`config.mk`:
```
export PLATFORM = ihp-sg13g2
export DESIGN_NAME = pipeline_hazard_ctrl
export DESIGN_NICKNAME = d
export VERILOG_FILES = /design/src/rtl/pipe_ctrl_pkg.sv /design/src/rtl/hazard_sat_counter.sv /design/src/rtl/pipeline_hazard_ctrl.sv
export SDC_FILE = /design/constraint.sdc
export NUM_CORES = 1
export LEC_CHECK = 0
export ABC_CLOCK_PERIOD_IN_PS = 3300
export BUFFER_PORTS_ARGS = -buffer_cell sg13g2_buf_2
export CORE_MARGIN = 20
export CORE_UTILIZATION = 59
export DETAILED_ROUTE_END_ITERATION = 16
export GPL_TIMING_DRIVEN = 1
export PLACE_DENSITY_LB_ADDON = 0.05
export SYNTH_ARGS = -nofsm -noshare
export SYNTH_HDL_FRONTEND = slang
export SYNTH_SLANG_ARGS = --single-unit
```
`constraint.sdc`:
```
create_clock -name clk -period 3.3 [get_ports clk]
set_input_delay 0.165 -clock clk [delete_from_list [all_inputs] [get_ports clk]]
set_output_delay 0.165 -clock clk [all_outputs]
set_load 0.1 [all_outputs]
```
`src/rtl/pipe_ctrl_pkg.sv`:
```
// rtl/pipe_ctrl_pkg.sv - shared types and constants for the pipeline hazard controller
package pipe_ctrl_pkg;

  typedef enum logic [1:0] {
    RUN      = 2'd0,
    MEM_WAIT = 2'd1,
    HALT     = 2'd2
  } state_t;

  localparam int REG_IDX_W     = 5;
  localparam int DEFAULT_CNT_W = 16;
  localparam int WAIT_W        = 8;

endpackage

```
`src/rtl/hazard_sat_counter.sv`:
```
// rtl/hazard_sat_counter.sv - saturating event counter for pipeline statistics
module hazard_sat_counter #(
  parameter int W = 16
) (
  input  logic         clk,
  input  logic         rst,
  input  logic         inc,
  output logic [W-1:0] count
);

  // count up on inc, stick at all-ones instead of wrapping
  always_ff @(posedge clk) begin
    if (rst) begin
      count <= '0;
    end else if (inc && (count != {W{1'b1}})) begin
      count <= count + 1'b1;
    end
  end

endmodule

```
`src/rtl/pipeline_hazard_ctrl.sv`:
```
// rtl/pipeline_hazard_ctrl.sv - stall/flush scheduler for the 5-stage pipeline
module pipeline_hazard_ctrl
  import pipe_ctrl_pkg::*;
#(
  parameter int CNT_W    = DEFAULT_CNT_W,
  parameter int MAX_WAIT = 64
) (
  input  logic                 clk,
  input  logic                 rst,
  input  logic [REG_IDX_W-1:0] id_rs1,
  input  logic [REG_IDX_W-1:0] id_rs2,
  input  logic                 id_uses_rs1,
  input  logic                 id_uses_rs2,
  input  logic                 id_ex_mem_read,
  input  logic [REG_IDX_W-1:0] id_ex_rd,
  input  logic                 ex_branch_taken,
  input  logic                 mem_req,
  input  logic                 mem_ready,
  output logic                 pc_write,
  output logic                 if_id_write,
  output logic                 if_id_flush,
  output logic                 id_ex_flush,
  output logic                 pipe_hold,
  output logic                 mem_wb_bubble,
  output logic                 halted,
  output logic [CNT_W-1:0]     stall_cycles,
  output logic [CNT_W-1:0]     flush_events
);

  localparam logic [WAIT_W-1:0] MAX_WAIT_C = WAIT_W'(MAX_WAIT);

  state_t            state, state_nxt;
  logic [WAIT_W-1:0] wait_cnt, wait_nxt;
  logic              load_use;
  logic              freeze;
  logic              flush_evt;
  logic              stall_inc;

  // x0 is never written, so a load targeting it cannot create a dependency
  assign load_use = id_ex_mem_read && (id_ex_rd != '0) &&
                    ((id_uses_rs1 && (id_rs1 == id_ex_rd)) ||
                     (id_uses_rs2 && (id_rs2 == id_ex_rd)));

  // a fresh unfinished access freezes from RUN; in MEM_WAIT only mem_ready matters
  assign freeze = ((state == RUN) && mem_req && !mem_ready) ||
                  ((state == MEM_WAIT) && !mem_ready);

  // state and wait counter registers
  always_ff @(posedge clk) begin
    if (rst) begin
      state    <= RUN;
      wait_cnt <= '0;
    end else begin
      state    <= state_nxt;
      wait_cnt <= wait_nxt;
    end
  end

  // next state: enter MEM_WAIT on a pending access, trip the watchdog at MAX_WAIT
  always_comb begin
    state_nxt = state;
    wait_nxt  = wait_cnt;
    case (state)
      RUN: begin
        if (mem_req && !mem_ready) begin
          wait_nxt  = WAIT_W'(1);
          state_nxt = (MAX_WAIT_C == WAIT_W'(1)) ? HALT : MEM_WAIT;
        end
      end
      MEM_WAIT: begin
        if (!mem_ready) begin
          wait_nxt = wait_cnt + WAIT_W'(1);
          if (wait_nxt == MAX_WAIT_C) begin
            state_nxt = HALT;
          end
        end else begin
          wait_nxt  = '0;
          state_nxt = RUN;
        end
      end
      HALT: begin
        state_nxt = HALT;
      end
      default: begin
        state_nxt = RUN;
        wait_nxt  = '0;
      end
    endcase
  end

  // control outputs: freeze beats branch redirect, which beats load-use bubble
  always_comb begin
    pc_write      = 1'b1;
    if_id_write   = 1'b1;
    if_id_flush   = 1'b0;
    id_ex_flush   = 1'b0;
    pipe_hold     = 1'b0;
    mem_wb_bubble = 1'b0;
    halted        = 1'b0;
    flush_evt     = 1'b0;
    if (rst) begin
      pc_write      = 1'b0;
      if_id_write   = 1'b0;
      if_id_flush   = 1'b1;
      id_ex_flush   = 1'b1;
      mem_wb_bubble = 1'b1;
    end else if (state == HALT) begin
      pc_write      = 1'b0;
      if_id_write   = 1'b0;
      pipe_hold     = 1'b1;
      mem_wb_bubble = 1'b1;
      halted        = 1'b1;
    end else if (freeze) begin
      // EX is frozen, so a taken branch there is re-presented after release
      pc_write      = 1'b0;
      if_id_write   = 1'b0;
      pipe_hold     = 1'b1;
      mem_wb_bubble = 1'b1;
    end else if (ex_branch_taken) begin
      // the flush discards the dependent instruction, so no load-use stall
      if_id_flush   = 1'b1;
      id_ex_flush   = 1'b1;
      flush_evt     = 1'b1;
    end else if (load_use) begin
      pc_write      = 1'b0;
      if_id_write   = 1'b0;
      id_ex_flush   = 1'b1;
    end
  end

  assign stall_inc = !rst && (state != HALT) && !pc_write;

  hazard_sat_counter #(.W(CNT_W)) u_stall_cnt (
    .clk   (clk),
    .rst   (rst),
    .inc   (stall_inc),
    .count (stall_cycles)
  );

  hazard_sat_counter #(.W(CNT_W)) u_flush_cnt (
    .clk   (clk),
    .rst   (rst),
    .inc   (flush_evt),
    .count (flush_events)
  );

endmodule

```
# Word level (Yosys, flattened, before mapping)
# Cells that the tools add are included.
word_totals:
  elab_cells: 67
  latchBits: 0
  ramBits: 0
  out_inout_bits: 39
  regBits: 42
  mem_count: 0
  romBits: 0
op_classes:
  shift: 0
  eq_ne: 10
  addsub: 3
  n_div: 0
  n_mul: 0
  reduce_logical: 21
  muxes: 28
  n_bitwise: 1
  n_lt_le_gt_ge: 0
op_table:
  columns: ["operator", "count"]
  rows:
  - ["$add 16x1->16 const B", 2]
  - ["$ne 16x16->1 const B", 2]
  - ["$pmux 8 s3", 1]
  - ["$mux 1", 21]
  - ["$mux 8", 2]
  - ["$logic_and 1x1->1", 12]
  - ["$eq 5x5->1", 2]
  - ["$add 8x1->8 const B", 1]
  - ["$eq 8x7->1 const B", 1]
  - ["$mux 2", 3]
  - ["$pmux 2 s3", 1]
  - ["$reduce_bool 5->1", 1]
  - ["$reduce_and 2->1", 2]
  - ["$logic_not 1->1", 3]
  - ["$ne 3x2->1 const B", 1]
  - ["$eq 2x1->1 const B", 1]
  - ["$eq 2x2->1 const B", 1]
  - ["$logic_not 2->1", 1]
  - ["$logic_or 1x1->1", 2]
  - ["$ne 2x1->1 const B", 1]
  - ["$ne 2x2->1 const B", 1]
  - ["$not 1->1", 1]

# Depth between registers and ports, before layout
# Gate-level depths: netlist of the first run.
depth:
  ltp_word: 12
  mapped_depth: 7
  mapped_depth_nobuf: 6

# Hierarchy
# A second synthesis of the first run with hierarchy kept.
hier_totals:
  hier_cells: 280
  area_unflattened_um2: 4441.6
by_module_without_submodules:
  columns: ["module", "instances", "area_each_um2", "cells_each", "seq_area_each_um2"]
  rows:
  - ["hazard_sat_counter", 2, 1571.3, 96, 783.8]
  - ["pipeline_hazard_ctrl", 1, 1299.1, 88, 489.9]

# Worst setup path after synthesis of the first run
# No wires, ideal clock.
synth_path:
  kind: "register to output"
  start: "register state[0]"
  end: "output port pc_write"
  path_stages_with_launch: 6
  slack_ps: 1021
  path_buffers: 1
  arrival_time_ps: 2114
  path_cell_list: "dfrbpq_1 > or2_1 > a221oi_1 > inv_1 > nor2_1 > buf_1"
synth_via:
  elab_chain_cells: 7
  elab_cells_between_ends: 10
synth_lines:
  columns: ["item", "line_no", "rtl"]
  rows:
  - ["start, declared", "pipeline_hazard_ctrl.sv:32", "state_t state, state_nxt;"]
  - ["start signal, assigned", "pipeline_hazard_ctrl.sv:54", "state <= state_nxt;"]
  - ["$logic_not 2->1", "pipeline_hazard_ctrl.sv:45", "assign freeze = ((state == RUN) && mem_req && !mem_ready) ||"]
  - ["$logic_and 1x1->1 (2 in a row)", "pipeline_hazard_ctrl.sv:45", null]
  - ["$logic_or 1x1->1", "pipeline_hazard_ctrl.sv:45", null]
  - ["$mux 1", null, null]
  - ["$mux 1 (*) (2 in a row)", null, null]
  - ["end, declared", "pipeline_hazard_ctrl.sv:19", "output logic pc_write,"]
# Mark *: on every way between the ends. The rest lies on a longest branch, timed or not.

# Worst setup path after layout of the first run
layout_path:
  start: "register state[0]"
  end: "register u_flush_cnt.count[9]"
layout_via:
  elab_chain_cells: 8
  elab_cells_between_ends: 11
layout_lines:
  columns: ["item", "line_no", "rtl"]
  rows:
  - ["$logic_not 2->1", "pipeline_hazard_ctrl.sv:45", null]
  - ["$logic_and 1x1->1 (2 in a row)", "pipeline_hazard_ctrl.sv:45", null]
  - ["$logic_or 1x1->1", "pipeline_hazard_ctrl.sv:45", null]
  - ["$mux 1", "pipeline_hazard_ctrl.sv:113", "end else if (freeze) begin"]
  - ["$mux 1 (*)", "pipeline_hazard_ctrl.sv:107", "end else if (state == HALT) begin"]
  - ["$mux 1 (*)", "pipeline_hazard_ctrl.sv:101", "if (rst) begin"]
  - ["$logic_and 1x1->1 (*)", "hazard_sat_counter.sv:15", "end else if (inc && (count != {W{1'b1}})) begin"]
  - ["end signal, assigned", "hazard_sat_counter.sv:16", "count <= count + 1'b1;"]
  - ["end, declared", "hazard_sat_counter.sv:8", "output logic [W-1:0] count"]
# Marks and branches as above.
# A chain may end at the register's enable or synchronous reset.

==> results_dict.tcl, run 1 <==
set metrics [dict create \
    arrival_ns 1.80 \
    worst_pin_slew_ns 0.439 \
    syn_area_um2 4430 \
    cts_hold_buf 0 \
    slew_headroom_pct 82.5 \
    port_buffers 61 \
    ios 62 \
    dieArea_um2 16000 \
    synth_seq_cells 42 \
    cts.sinks 42 \
    leakagePower_nw 132 \
    reg2regPathDepth 6 \
    hpwlAfterDp_um 6340 \
    num_vias 2121 \
    worst_r2r_endpoint "u_flush_cnt.count[9]$_SDFFE_PP0P_" \
    p_per_area_nw_per_um2 190 \
    yosysUniqueCellTypes 30 \
    antenna_found_initial 0 \
    final_area_um2 5450 \
    totalWireLength_um 7770 \
    syn_inst 283 \
    cap_violations 0 \
    placed_area_um2 5280 \
    clk_latency_ns 0.23 \
    drc 0 \
    fin_skew_ns 0.00334 \
    status "complete, no violations" \
    clockRootBuffer "buf_4" \
    first_pass_iters 4 \
    min_period_over_period_pct 51.1 \
    reg2reg_from "state[0]$_SDFFE_PP0P_" \
    clk_pin_slew_ns 0.04 \
    diodes 0 \
    ys_seq_area_share_pct 46.4 \
    crit_start "state[0]$_SDFFE_PP0P_" \
    max_freq_ghz 0.593 \
    cpMostUsedCell "nor2_1" \
    hold_viol_final 0 \
    rrSetupSlack_ns 1.61 \
    rsz0062_at_grt "false" \
    dieHeight_um 127 \
    critPathSlowestCell "nand4_1" \
    endpoint_kind "flip-flop" \
    postCtsSetupBuffers 0 \
    cts-resized-gates 0 \
    ys_warn_count 1 \
    finalSetupViolCount 0 \
    drv_fanout 0 \
    nNetsFinal 419 \
    htreeDepth 3 \
    syn_avg_cell_area_um2 15.7 \
    ir_worst_vdd_uv 1260 \
    layout_common_cells "buf_2, dfrbpq_1, tiehi" \
    cpPeakStageDelay_ns 0.48 \
    vias_per_cell 5.30 \
    start_kind "flip-flop" \
    hold_path_class "input port to flip-flop" \
    drt-wirelength-per-cell_um 19.4 \
    final_layout_size_suffix_gt1_share_pct 18.3 \
    cp_data_required_time_ns 3.41 \
    worstHoldStart "rst" \
    start_util_pct 61.7 \
    drv_slew 0 \
    grt_overflow 0 \
    min_period_ns 1.69 \
    fill_cells 332 \
    rows 22 \
    first_iter_violations 73 \
    cts_tree "built" \
    setup_tns_ns 0 \
    dieWidth_um 127 \
    worstPathCellList "or2_1, a221oi_1, nand4_1, nor2_1, xnor2_1, nor2_1" \
    gp_congestion 0.511 \
    grt_max_degree 9 \
    area_delta_synth_final_pct 22.9 \
    layout_commonest_cell "buf_2" \
    cts.path.max_buffers 2 \
    path_class "flip-flop to flip-flop" \
    ant_nets 0 \
    coreArea_um2 7190 \
    nWellTaps 0 \
    cp-endpoint "u_flush_cnt.count[9]$_SDFFE_PP0P_" \
    numCtsBuffers 9 \
    critPathMaxFanout 7 \
    grt_util_all_layers_pct 6.86 \
    grt_pass1_wl_um 12500 \
    grt_pass1_vias 2058 \
]
## through the flow
stage | hold slack, ns | worst slack (ns) | utilization [%] | total power, W | cells
6_report | 0.120 | 1.61 | 75.8 | 0.00103 | 400
3_3_place_gp | 0.308 | 1.67 | 73.5 | 0.000817 | 385
5_1_grt | 0.107 | 1.50 | 75.8 | 0.00107 | 400
2_1_floorplan | 0.293 | 1.02 | - | 0.000790 | 324
4_1_cts | 0.114 | 1.63 | 75.8 | 0.00104 | 400
3_5_place_dp | 0.309 | 1.64 | 73.5 | 0.000819 | 385
## Yosys cell counts
cell type	instances	area share [%]
dfrbpq_1	42	46
nor2_1	38	6.2
inv_1	22	2.7
a21oi_1	19	3.9
xnor2_1	16	5.2
nand3_1	15	3.1
nand2_1	14	2.3
xor2_1	13	4.3
nor3_1	12	2.5
nand4_1	10	2.5
and2_1	9	1.8
buf_1	9	1.5
a21o_1	8	2.3
nor2b_1	7	1.4
or2_1	7	1.4
and4_1	6	2.0
nor4_1	6	1.5
mux2_1	5	2.0
nand3b_1	5	1.4
and3_1	4	1.1
o21ai_1	4	0.82
a221oi_1	3	0.98
or3_1	2	0.57
a22oi_1	1	0.24
nand2b_1	1	0.20
nor2_2	1	0.25
nor3_2	1	0.37
nor4_2	1	0.49
or4_1	1	0.33
tiehi	1	0.16
## registers in the layout, indices dropped and copies added, names as in the netlist
signal             count
u_flush_cnt.count     16
u_stall_cnt.count     16
state                  2
wait_cnt               8
## where the power goes
| part | switching [W] | internal, W |
|---|---|---|
| Sequential | 0.00000603 | 0.000696 |
| Clock | 0.000118 | 0.000106 |
| Combinational | 0.0000779 | 0.0000304 |
| Total | 0.000202 | 0.000832 |
## how the worst min path moves through the flow
| stage | to | cells after the start | slack [ns] |
|---|---|---|---|
| after global routing | u_flush_cnt.count[5]$_SDFFE_PP0P_ | 2 | 0.11 |
| after CTS | u_flush_cnt.count[5]$_SDFFE_PP0P_ | 2 | 0.11 |
| final | u_flush_cnt.count[5]$_SDFFE_PP0P_ | 2 | 0.12 |
| after detailed placement | u_flush_cnt.count[15]$_SDFFE_PP0P_ | 2 | 0.31 |
| after global placement | u_flush_cnt.count[15]$_SDFFE_PP0P_ | 2 | 0.31 |
| after floorplan | state[0]$_SDFFE_PP0P_ | 2 | 0.29 |
## cells by family (layout without fill, tap and decap cells)
family	count (synthesis)	count (layout)	share of synthesized area (%)
simple gates	140	140	29.4
xor+xnor	29	29	9.50
other cells	1	42	0.164
compound gates	35	35	8.23
buf+inv	31	107	4.18
flops	42	42	46.4
mux	5	5	2.05
## worst max-delay path, delay by kind of cell (launching register included)
| family | cells | cell delay, ns |
|---|---|---|
| compound gates | 1 | 0.39 |
| xor+xnor | 1 | 0.12 |
| flops | 1 | 0.23 |
| simple gates | 4 | 0.84 |
## layer usage
metal	track usage [%]	vias to the layer above	routed length [um]	part of all wire, %
Metal1	-	1185	-	-
Metal2	18.2	900	4340	56
Metal3	10.3	36	3290	42
Metal4	0	0	133	1.7
Metal5	0	-	0	0
## layout make-up
cell class,instances,area (um2),area share [%]
inverter,22,120,2.20
tie,42,305,5.60
clock inverter,6,32.7,0.600
sequential,42,2060,37.8
multi-input combinational,209,2180,40.1
timing repair buffer,70,619,11.4
clock buffer,9,131,2.40
(Power assumes the default switching activity.)
==> run 2: changes to the inputs <==
--- a/config.mk
+++ b/config.mk
@@ -5,10 +5,10 @@
 export SDC_FILE = /design/constraint.sdc
 export NUM_CORES = 1
 export LEC_CHECK = 0
-export ABC_CLOCK_PERIOD_IN_PS = 3300
+export ABC_CLOCK_PERIOD_IN_PS = 1600
 export BUFFER_PORTS_ARGS = -buffer_cell sg13g2_buf_2
 export CORE_MARGIN = 20
-export CORE_UTILIZATION = 59
+export CORE_UTILIZATION = 55
 export DETAILED_ROUTE_END_ITERATION = 16
 export GPL_TIMING_DRIVEN = 1
 export PLACE_DENSITY_LB_ADDON = 0.05
==> constraint.sdc (replaced) <==
create_clock -name clk -period 1.6 [get_ports clk]
set_input_delay 0.08 -clock clk [delete_from_list [all_inputs] [get_ports clk]]
set_output_delay 0.08 -clock clk [all_outputs]
set_load 0.1 [all_outputs]
==> run 2 against run 1 <==
Sequential power rose by 110%. Via count shrank 0.24%. Final area is 1.7% higher. Hold slack worse by 0.076 ns. Clock-buffer cell count did not move. Combinational power up 110%. Sequential share of layout area is 0.41 points lower. Flip-flop and latch count unchanged.
==> results_dict.tcl, run 2 (synthesized netlist as in run 1, its figures left out) <==
set metrics [dict create \
    final_cells 409 \
    drc 0 \
    totalWireLength_um 7940 \
    reg2reg_from "u_stall_cnt.count[10]$_SDFFE_PP0P_" \
    holdPathStages 2 \
    cts-resized-gates 0 \
    postCtsSetupBuffers 0 \
    coreArea_um2 7760 \
    ir_worst_vdd_uv 4500 \
    cts_tree "built" \
    grt_max_degree 9 \
    drv_slew 0 \
    hold_path_class "input port to flip-flop" \
    area_delta_synth_final_pct 25.0 \
    cp_data_required_time_ns 1.69 \
    multi_input_area_um2 2190 \
    seqCellArea_um2 2070 \
    holdWs_ns 0.0440 \
    start_util_pct 57.1 \
    grt_overflow 0 \
    drv_fanout 0 \
    min_period_ns 1.45 \
    fill_cells 408 \
    htreeDepth 3 \
    nNetsFinal 428 \
    worstHoldStart "rst" \
    endpoint_kind "flip-flop" \
    antenna_found_initial 0 \
    final_area_um2 5540 \
    max_freq_ghz 0.688 \
    cts.path.max_buffers 2 \
    gp_congestion 0.534 \
    first_iter_violations 106 \
    drt-wirelength-per-cell_um 19.4 \
    placed_area_um2 5360 \
    clk_latency_ns 0.22 \
    rrSetupSlack_ns 0.15 \
    clk_pin_slew_ns 0.04 \
    dieHeight_um 130 \
    largestRegisters "u_flush_cnt.count (16), u_stall_cnt.count (16), wait_cnt (8)" \
    cts_hold_buf 0 \
    cts.sinks 42 \
    hpwlAfterDp_um 6420 \
    status "complete, no violations" \
    whs_endpoint "u_flush_cnt.count[5]$_SDFFE_PP0P_" \
    rsz0062_at_grt "false" \
    layout_common_cells "buf_2, tiehi, nor2_1" \
    nWellTaps 0 \
    slew_headroom_pct 88.2 \
    hold_viol_final 0 \
    diodes 0 \
    path_class "flip-flop to flip-flop" \
    grt_util_all_layers_pct 6.58 \
    ios 62 \
    clockRootBuffer "buf_4" \
    reg2regPathDepth 7 \
    num_vias 2116 \
    grt_pass1_wl_um 12800 \
    numCtsBuffers 9 \
    layout_commonest_cell "buf_2" \
    finalSetupViolCount 0 \
    leakagePower_nw 159 \
    dieArea_um2 16800 \
    final_layout_size_suffix_gt1_share_pct 20.5 \
    cap_violations 0 \
    vias_per_cell 5.17 \
    rows 23 \
    first_pass_iters 4 \
    finalPower_w 0.00214 \
    grt_pass1_vias 2183 \
    place_inst 393 \
    fin_skew_ns 0.00673 \
    ant_nets 0 \
    start_kind "flip-flop" \
    port_buffers 61 \
    min_period_over_period_pct 90.9 \
    worst_pin_slew_ns 0.297 \
    critPathMaxFanout 7 \
    p_per_area_nw_per_um2 385 \
    arrival_ns 1.55 \
    worst_r2r_endpoint "u_stall_cnt.count[1]$_SDFFE_PP0P_" \
    dieWidth_um 130 \
]
-- run 2: cell types whose count changed in the layout (fill, tap and decap cells not counted) --
| cell | previous run | this run |
|---|---|---|
| buf_4 | 9 | 10 |
| inv_2 | 0 | 1 |
| dfrbpq_2 | 0 | 7 |
| nor2_2 | 1 | 3 |
| inv_1 | 28 | 27 |
| dfrbpq_1 | 42 | 35 |
| nor2_1 | 38 | 36 |
| buf_1 | 9 | 17 |
-- run 2: area by class of cell --
class | count | area share (%)
clock inverters | 6 | 0.590
repair buffers | 79 | 12.5
flip-flops and latches | 42 | 37.4
clock buffers | 9 | 2.36
tie cells | 42 | 5.50
multi-input cells | 209 | 39.5
inverters | 22 | 2.19
-- run 2: how the worst max path moves through the flow --
stage | from | to
global placement | id_ex_rd[1] | u_stall_cnt.count[7]$_SDFFE_PP0P_
detailed placement | id_ex_rd[0] | u_stall_cnt.count[1]$_SDFFE_PP0P_
finish | u_stall_cnt.count[10]$_SDFFE_PP0P_ | u_stall_cnt.count[1]$_SDFFE_PP0P_
floorplan | state[0]$_SDFFE_PP0P_ | pc_write
global route | u_stall_cnt.count[3]$_SDFFE_PP0P_ | u_stall_cnt.count[9]$_SDFFE_PP0P_
CTS | u_stall_cnt.count[10]$_SDFFE_PP0P_ | u_stall_cnt.count[1]$_SDFFE_PP0P_
-- run 2: layer usage --
| layer | track usage [%] | wire length [um] |
|---|---|---|
| Metal3 | 10.0 | 3380 |
| Metal5 | 0 | 0 |
| Metal2 | 17.2 | 4460 |
| Metal4 | 0 | 91 |
-- run 2: critical path, cell delays in order, from the launching register on --
cell	delay [ns]
dfrbpq_1	0.24
nand4_1	0.20
nor4_1	0.23
nand3b_1	0.12
o21ai_1	0.16
buf_1	0.18
a21o_1	0.14
a21oi_1	0.06
-- run 2: report_power, final --
| part | internal [W] | switching, W |
|---|---|---|
| Clock | 0.000218 | 0.000237 |
| Combinational | 0.0000663 | 0.000163 |
| Sequential | 0.00144 | 0.0000124 |
-- run 2: through the flow --
step | setup TNS [ns] | utilization, % | worst slack (ns)
after floorplan | -0.0232 | - | -0.0232
after global placement | 0 | 69.1 | 0.174
after detailed placement | 0 | 69.1 | 0.136
after CTS | 0 | 71.2 | 0.154
after global routing | 0 | 71.4 | 0.00647
final | 0 | 71.4 | 0.146
==> run 3: changes to the inputs <==
--- a/config.mk
+++ b/config.mk
@@ -10,7 +10,9 @@
 export CORE_MARGIN = 20
 export CORE_UTILIZATION = 55
 export DETAILED_ROUTE_END_ITERATION = 16
+export GPL_ROUTABILITY_DRIVEN = 0
 export GPL_TIMING_DRIVEN = 1
+export MAX_ROUTING_LAYER = Metal4
 export PLACE_DENSITY_LB_ADDON = 0.05
 export SYNTH_ARGS = -nofsm -noshare
 export SYNTH_HDL_FRONTEND = slang
==> run 3 against run 2 <==
Maximum frequency rose by 0.75%. Global-route usage rose by 2.6 points. Clock skew hardly changed. Via count stayed put. Hold slack better by 0.00088 ns. Critical path depth did not move. First-iteration DRC count up 14%. Sequential share of layout area unchanged. Cell count unchanged. Flip-flop and latch count unchanged. Highest routed layer unchanged.
==> results_dict.tcl, run 3 (synthesized netlist as in run 1, its figures left out) <==
set metrics [dict create \
    diodes 0 \
    critPathSlowestCell "dfrbpq_1" \
    rows 23 \
    status "complete, no violations" \
    dieHeight_um 130 \
    drc 0 \
    grt_overflow 0 \
    nWellTaps 0 \
    worstHoldStart "rst" \
    hold_path_class "input port to flip-flop" \
    drt-metal2-wl_um 4460 \
    path_buf_inv 1 \
    ios 62 \
    start_util_pct 57.1 \
    hpwlAfterDp_um 6420 \
    clk_latency_ns 0.22 \
    vias_per_cell 5.17 \
    reg2reg_from "u_stall_cnt.count[3]$_SDFFE_PP0P_" \
    finalPower_w 0.00213 \
    grt_max_degree 9 \
    wl_metal4_um 112 \
    cts.path.max_buffers 2 \
    drt-wirelength-per-cell_um 19.4 \
    first_iter_violations 121 \
    crit_family "simple AND/OR/NAND/NOR gates" \
    worst_pin_slew_ns 0.310 \
    num_vias 2116 \
    clk_pin_slew_ns 0.04 \
    dieWidth_um 130 \
    cap_violations 0 \
    ir_worst_vdd_uv 4500 \
    layout_commonest_cell "buf_2" \
    numCtsBuffers 9 \
    cts_tree "built" \
    critPathMaxFanout 7 \
    layout_common_cells "buf_2, tiehi, nor2_1" \
    top_layer "Metal4" \
    fin_skew_ns 0.00639 \
    drv_fanout 0 \
    first_pass_iters 4 \
    setup_slack_ns 0.156 \
    port_buffers 61 \
    cts.sinks 42 \
    final_cells 409 \
    whs_endpoint "u_flush_cnt.count[5]$_SDFFE_PP0P_" \
    path_class "flip-flop to flip-flop" \
    cts-resized-gates 0 \
    p_per_area_nw_per_um2 385 \
    htreeDepth 3 \
    grt_util_all_layers_pct 9.20 \
    worst_r2r_endpoint "u_stall_cnt.count[1]$_SDFFE_PP0P_" \
    clockRootBuffer "buf_4" \
    cp_data_required_time_ns 1.69 \
    coreArea_um2 7760 \
    final_layout_size_suffix_gt1_share_pct 20.5 \
    dr_wl_metal3_um 3360 \
    pre_cts_slack_ns 0.136 \
    min_period_ns 1.44 \
    largestRegisters "u_flush_cnt.count (16), u_stall_cnt.count (16), wait_cnt (8)" \
    min_period_over_period_pct 90.2 \
    place_inst 393 \
    leakagePower_nw 159 \
    rsz0062_at_grt "false" \
    ant_nets 0 \
    antenna_found_initial 0 \
    reg2regPathDepth 7 \
    setup_tns_ns 0 \
    area_delta_synth_final_pct 25.0 \
    slew_headroom_pct 87.6 \
    grt_pass1_vias 2197 \
    endpoint_kind "flip-flop" \
    nNetsFinal 428 \
    worstPathCellList "nand4_1, nor4_1, nand3b_1, o21ai_1, buf_1, a21o_1, a21oi_1" \
    holdPathStages 2 \
    max_freq_ghz 0.693 \
    drv_slew 0 \
    cpPeakStageDelay_ns 0.23 \
    grt_pass1_wl_um 12900 \
    finalSetupViolCount 0 \
    rrSetupSlack_ns 0.16 \
    dieArea_um2 16800 \
    hold_viol_final 0 \
    totalWireLength_um 7940 \
    arrival_ns 1.54 \
    fill_cells 408 \
    start_kind "flip-flop" \
]
run 3: cell counts in the layout (fill, tap and decap cells not counted):
No cell type changed its count.
run 3: layout make-up:
| type | instances | area [um2] | area share, % |
|---|---|---|---|
| multi-input combinational | 209 | 2190 | 39.5 |
| sequential | 42 | 2070 | 37.4 |
| timing repair buffer | 79 | 691 | 12.5 |
| tie | 42 | 305 | 5.50 |
| clock buffer | 9 | 131 | 2.36 |
| inverter | 22 | 122 | 2.19 |
| clock inverter | 6 | 32.7 | 0.590 |
run 3: worst max-delay path by stage:
| stage | start | end | slack, ns | cells past startpoint |
|---|---|---|---|---|
| 2_1_floorplan | state[0]$_SDFFE_PP0P_ | pc_write | -0.02 | 5 |
| 3_3_place_gp | id_ex_rd[1] | u_stall_cnt.count[7]$_SDFFE_PP0P_ | 0.17 | 8 |
| 3_5_place_dp | id_ex_rd[0] | u_stall_cnt.count[1]$_SDFFE_PP0P_ | 0.14 | 8 |
| 4_1_cts | u_stall_cnt.count[10]$_SDFFE_PP0P_ | u_stall_cnt.count[1]$_SDFFE_PP0P_ | 0.15 | 7 |
| 5_1_grt | u_stall_cnt.count[3]$_SDFFE_PP0P_ | u_stall_cnt.count[9]$_SDFFE_PP0P_ | 0.008 | 7 |
| 6_report | u_stall_cnt.count[3]$_SDFFE_PP0P_ | u_stall_cnt.count[1]$_SDFFE_PP0P_ | 0.16 | 7 |
run 3: report_power, final:
part / total, W / internal (W) / switching [W]
Sequential: 0.00145 / 0.00144 / 0.0000122
Combinational: 0.000229 / 0.0000663 / 0.000162
Clock: 0.000455 / 0.000218 / 0.000237
run 3: routing by layer:
layer	vias up	track usage, %
Metal1	1205	-
Metal2	890	17.4
Metal3	21	9.96
Metal4	0	0
Metal5	-	-
run 3: through the flow:
| stage | util (%) | hold WS (ns) | area [um2] |
|---|---|---|---|
| after floorplan | - | 0.208 | 4750 |
| after global placement | 69.1 | 0.275 | 5360 |
| after detailed placement | 69.1 | 0.276 | 5360 |
| after CTS | 71.2 | 0.0386 | 5520 |
| after global routing | 71.4 | 0.0264 | 5540 |
| final | 71.4 | 0.0449 | 5540 |
run 3: repair_timing:
item,in CTS,in global routing
hold buffers,0,0
setup endpoints to repair,0,1
setup buffers,0,1
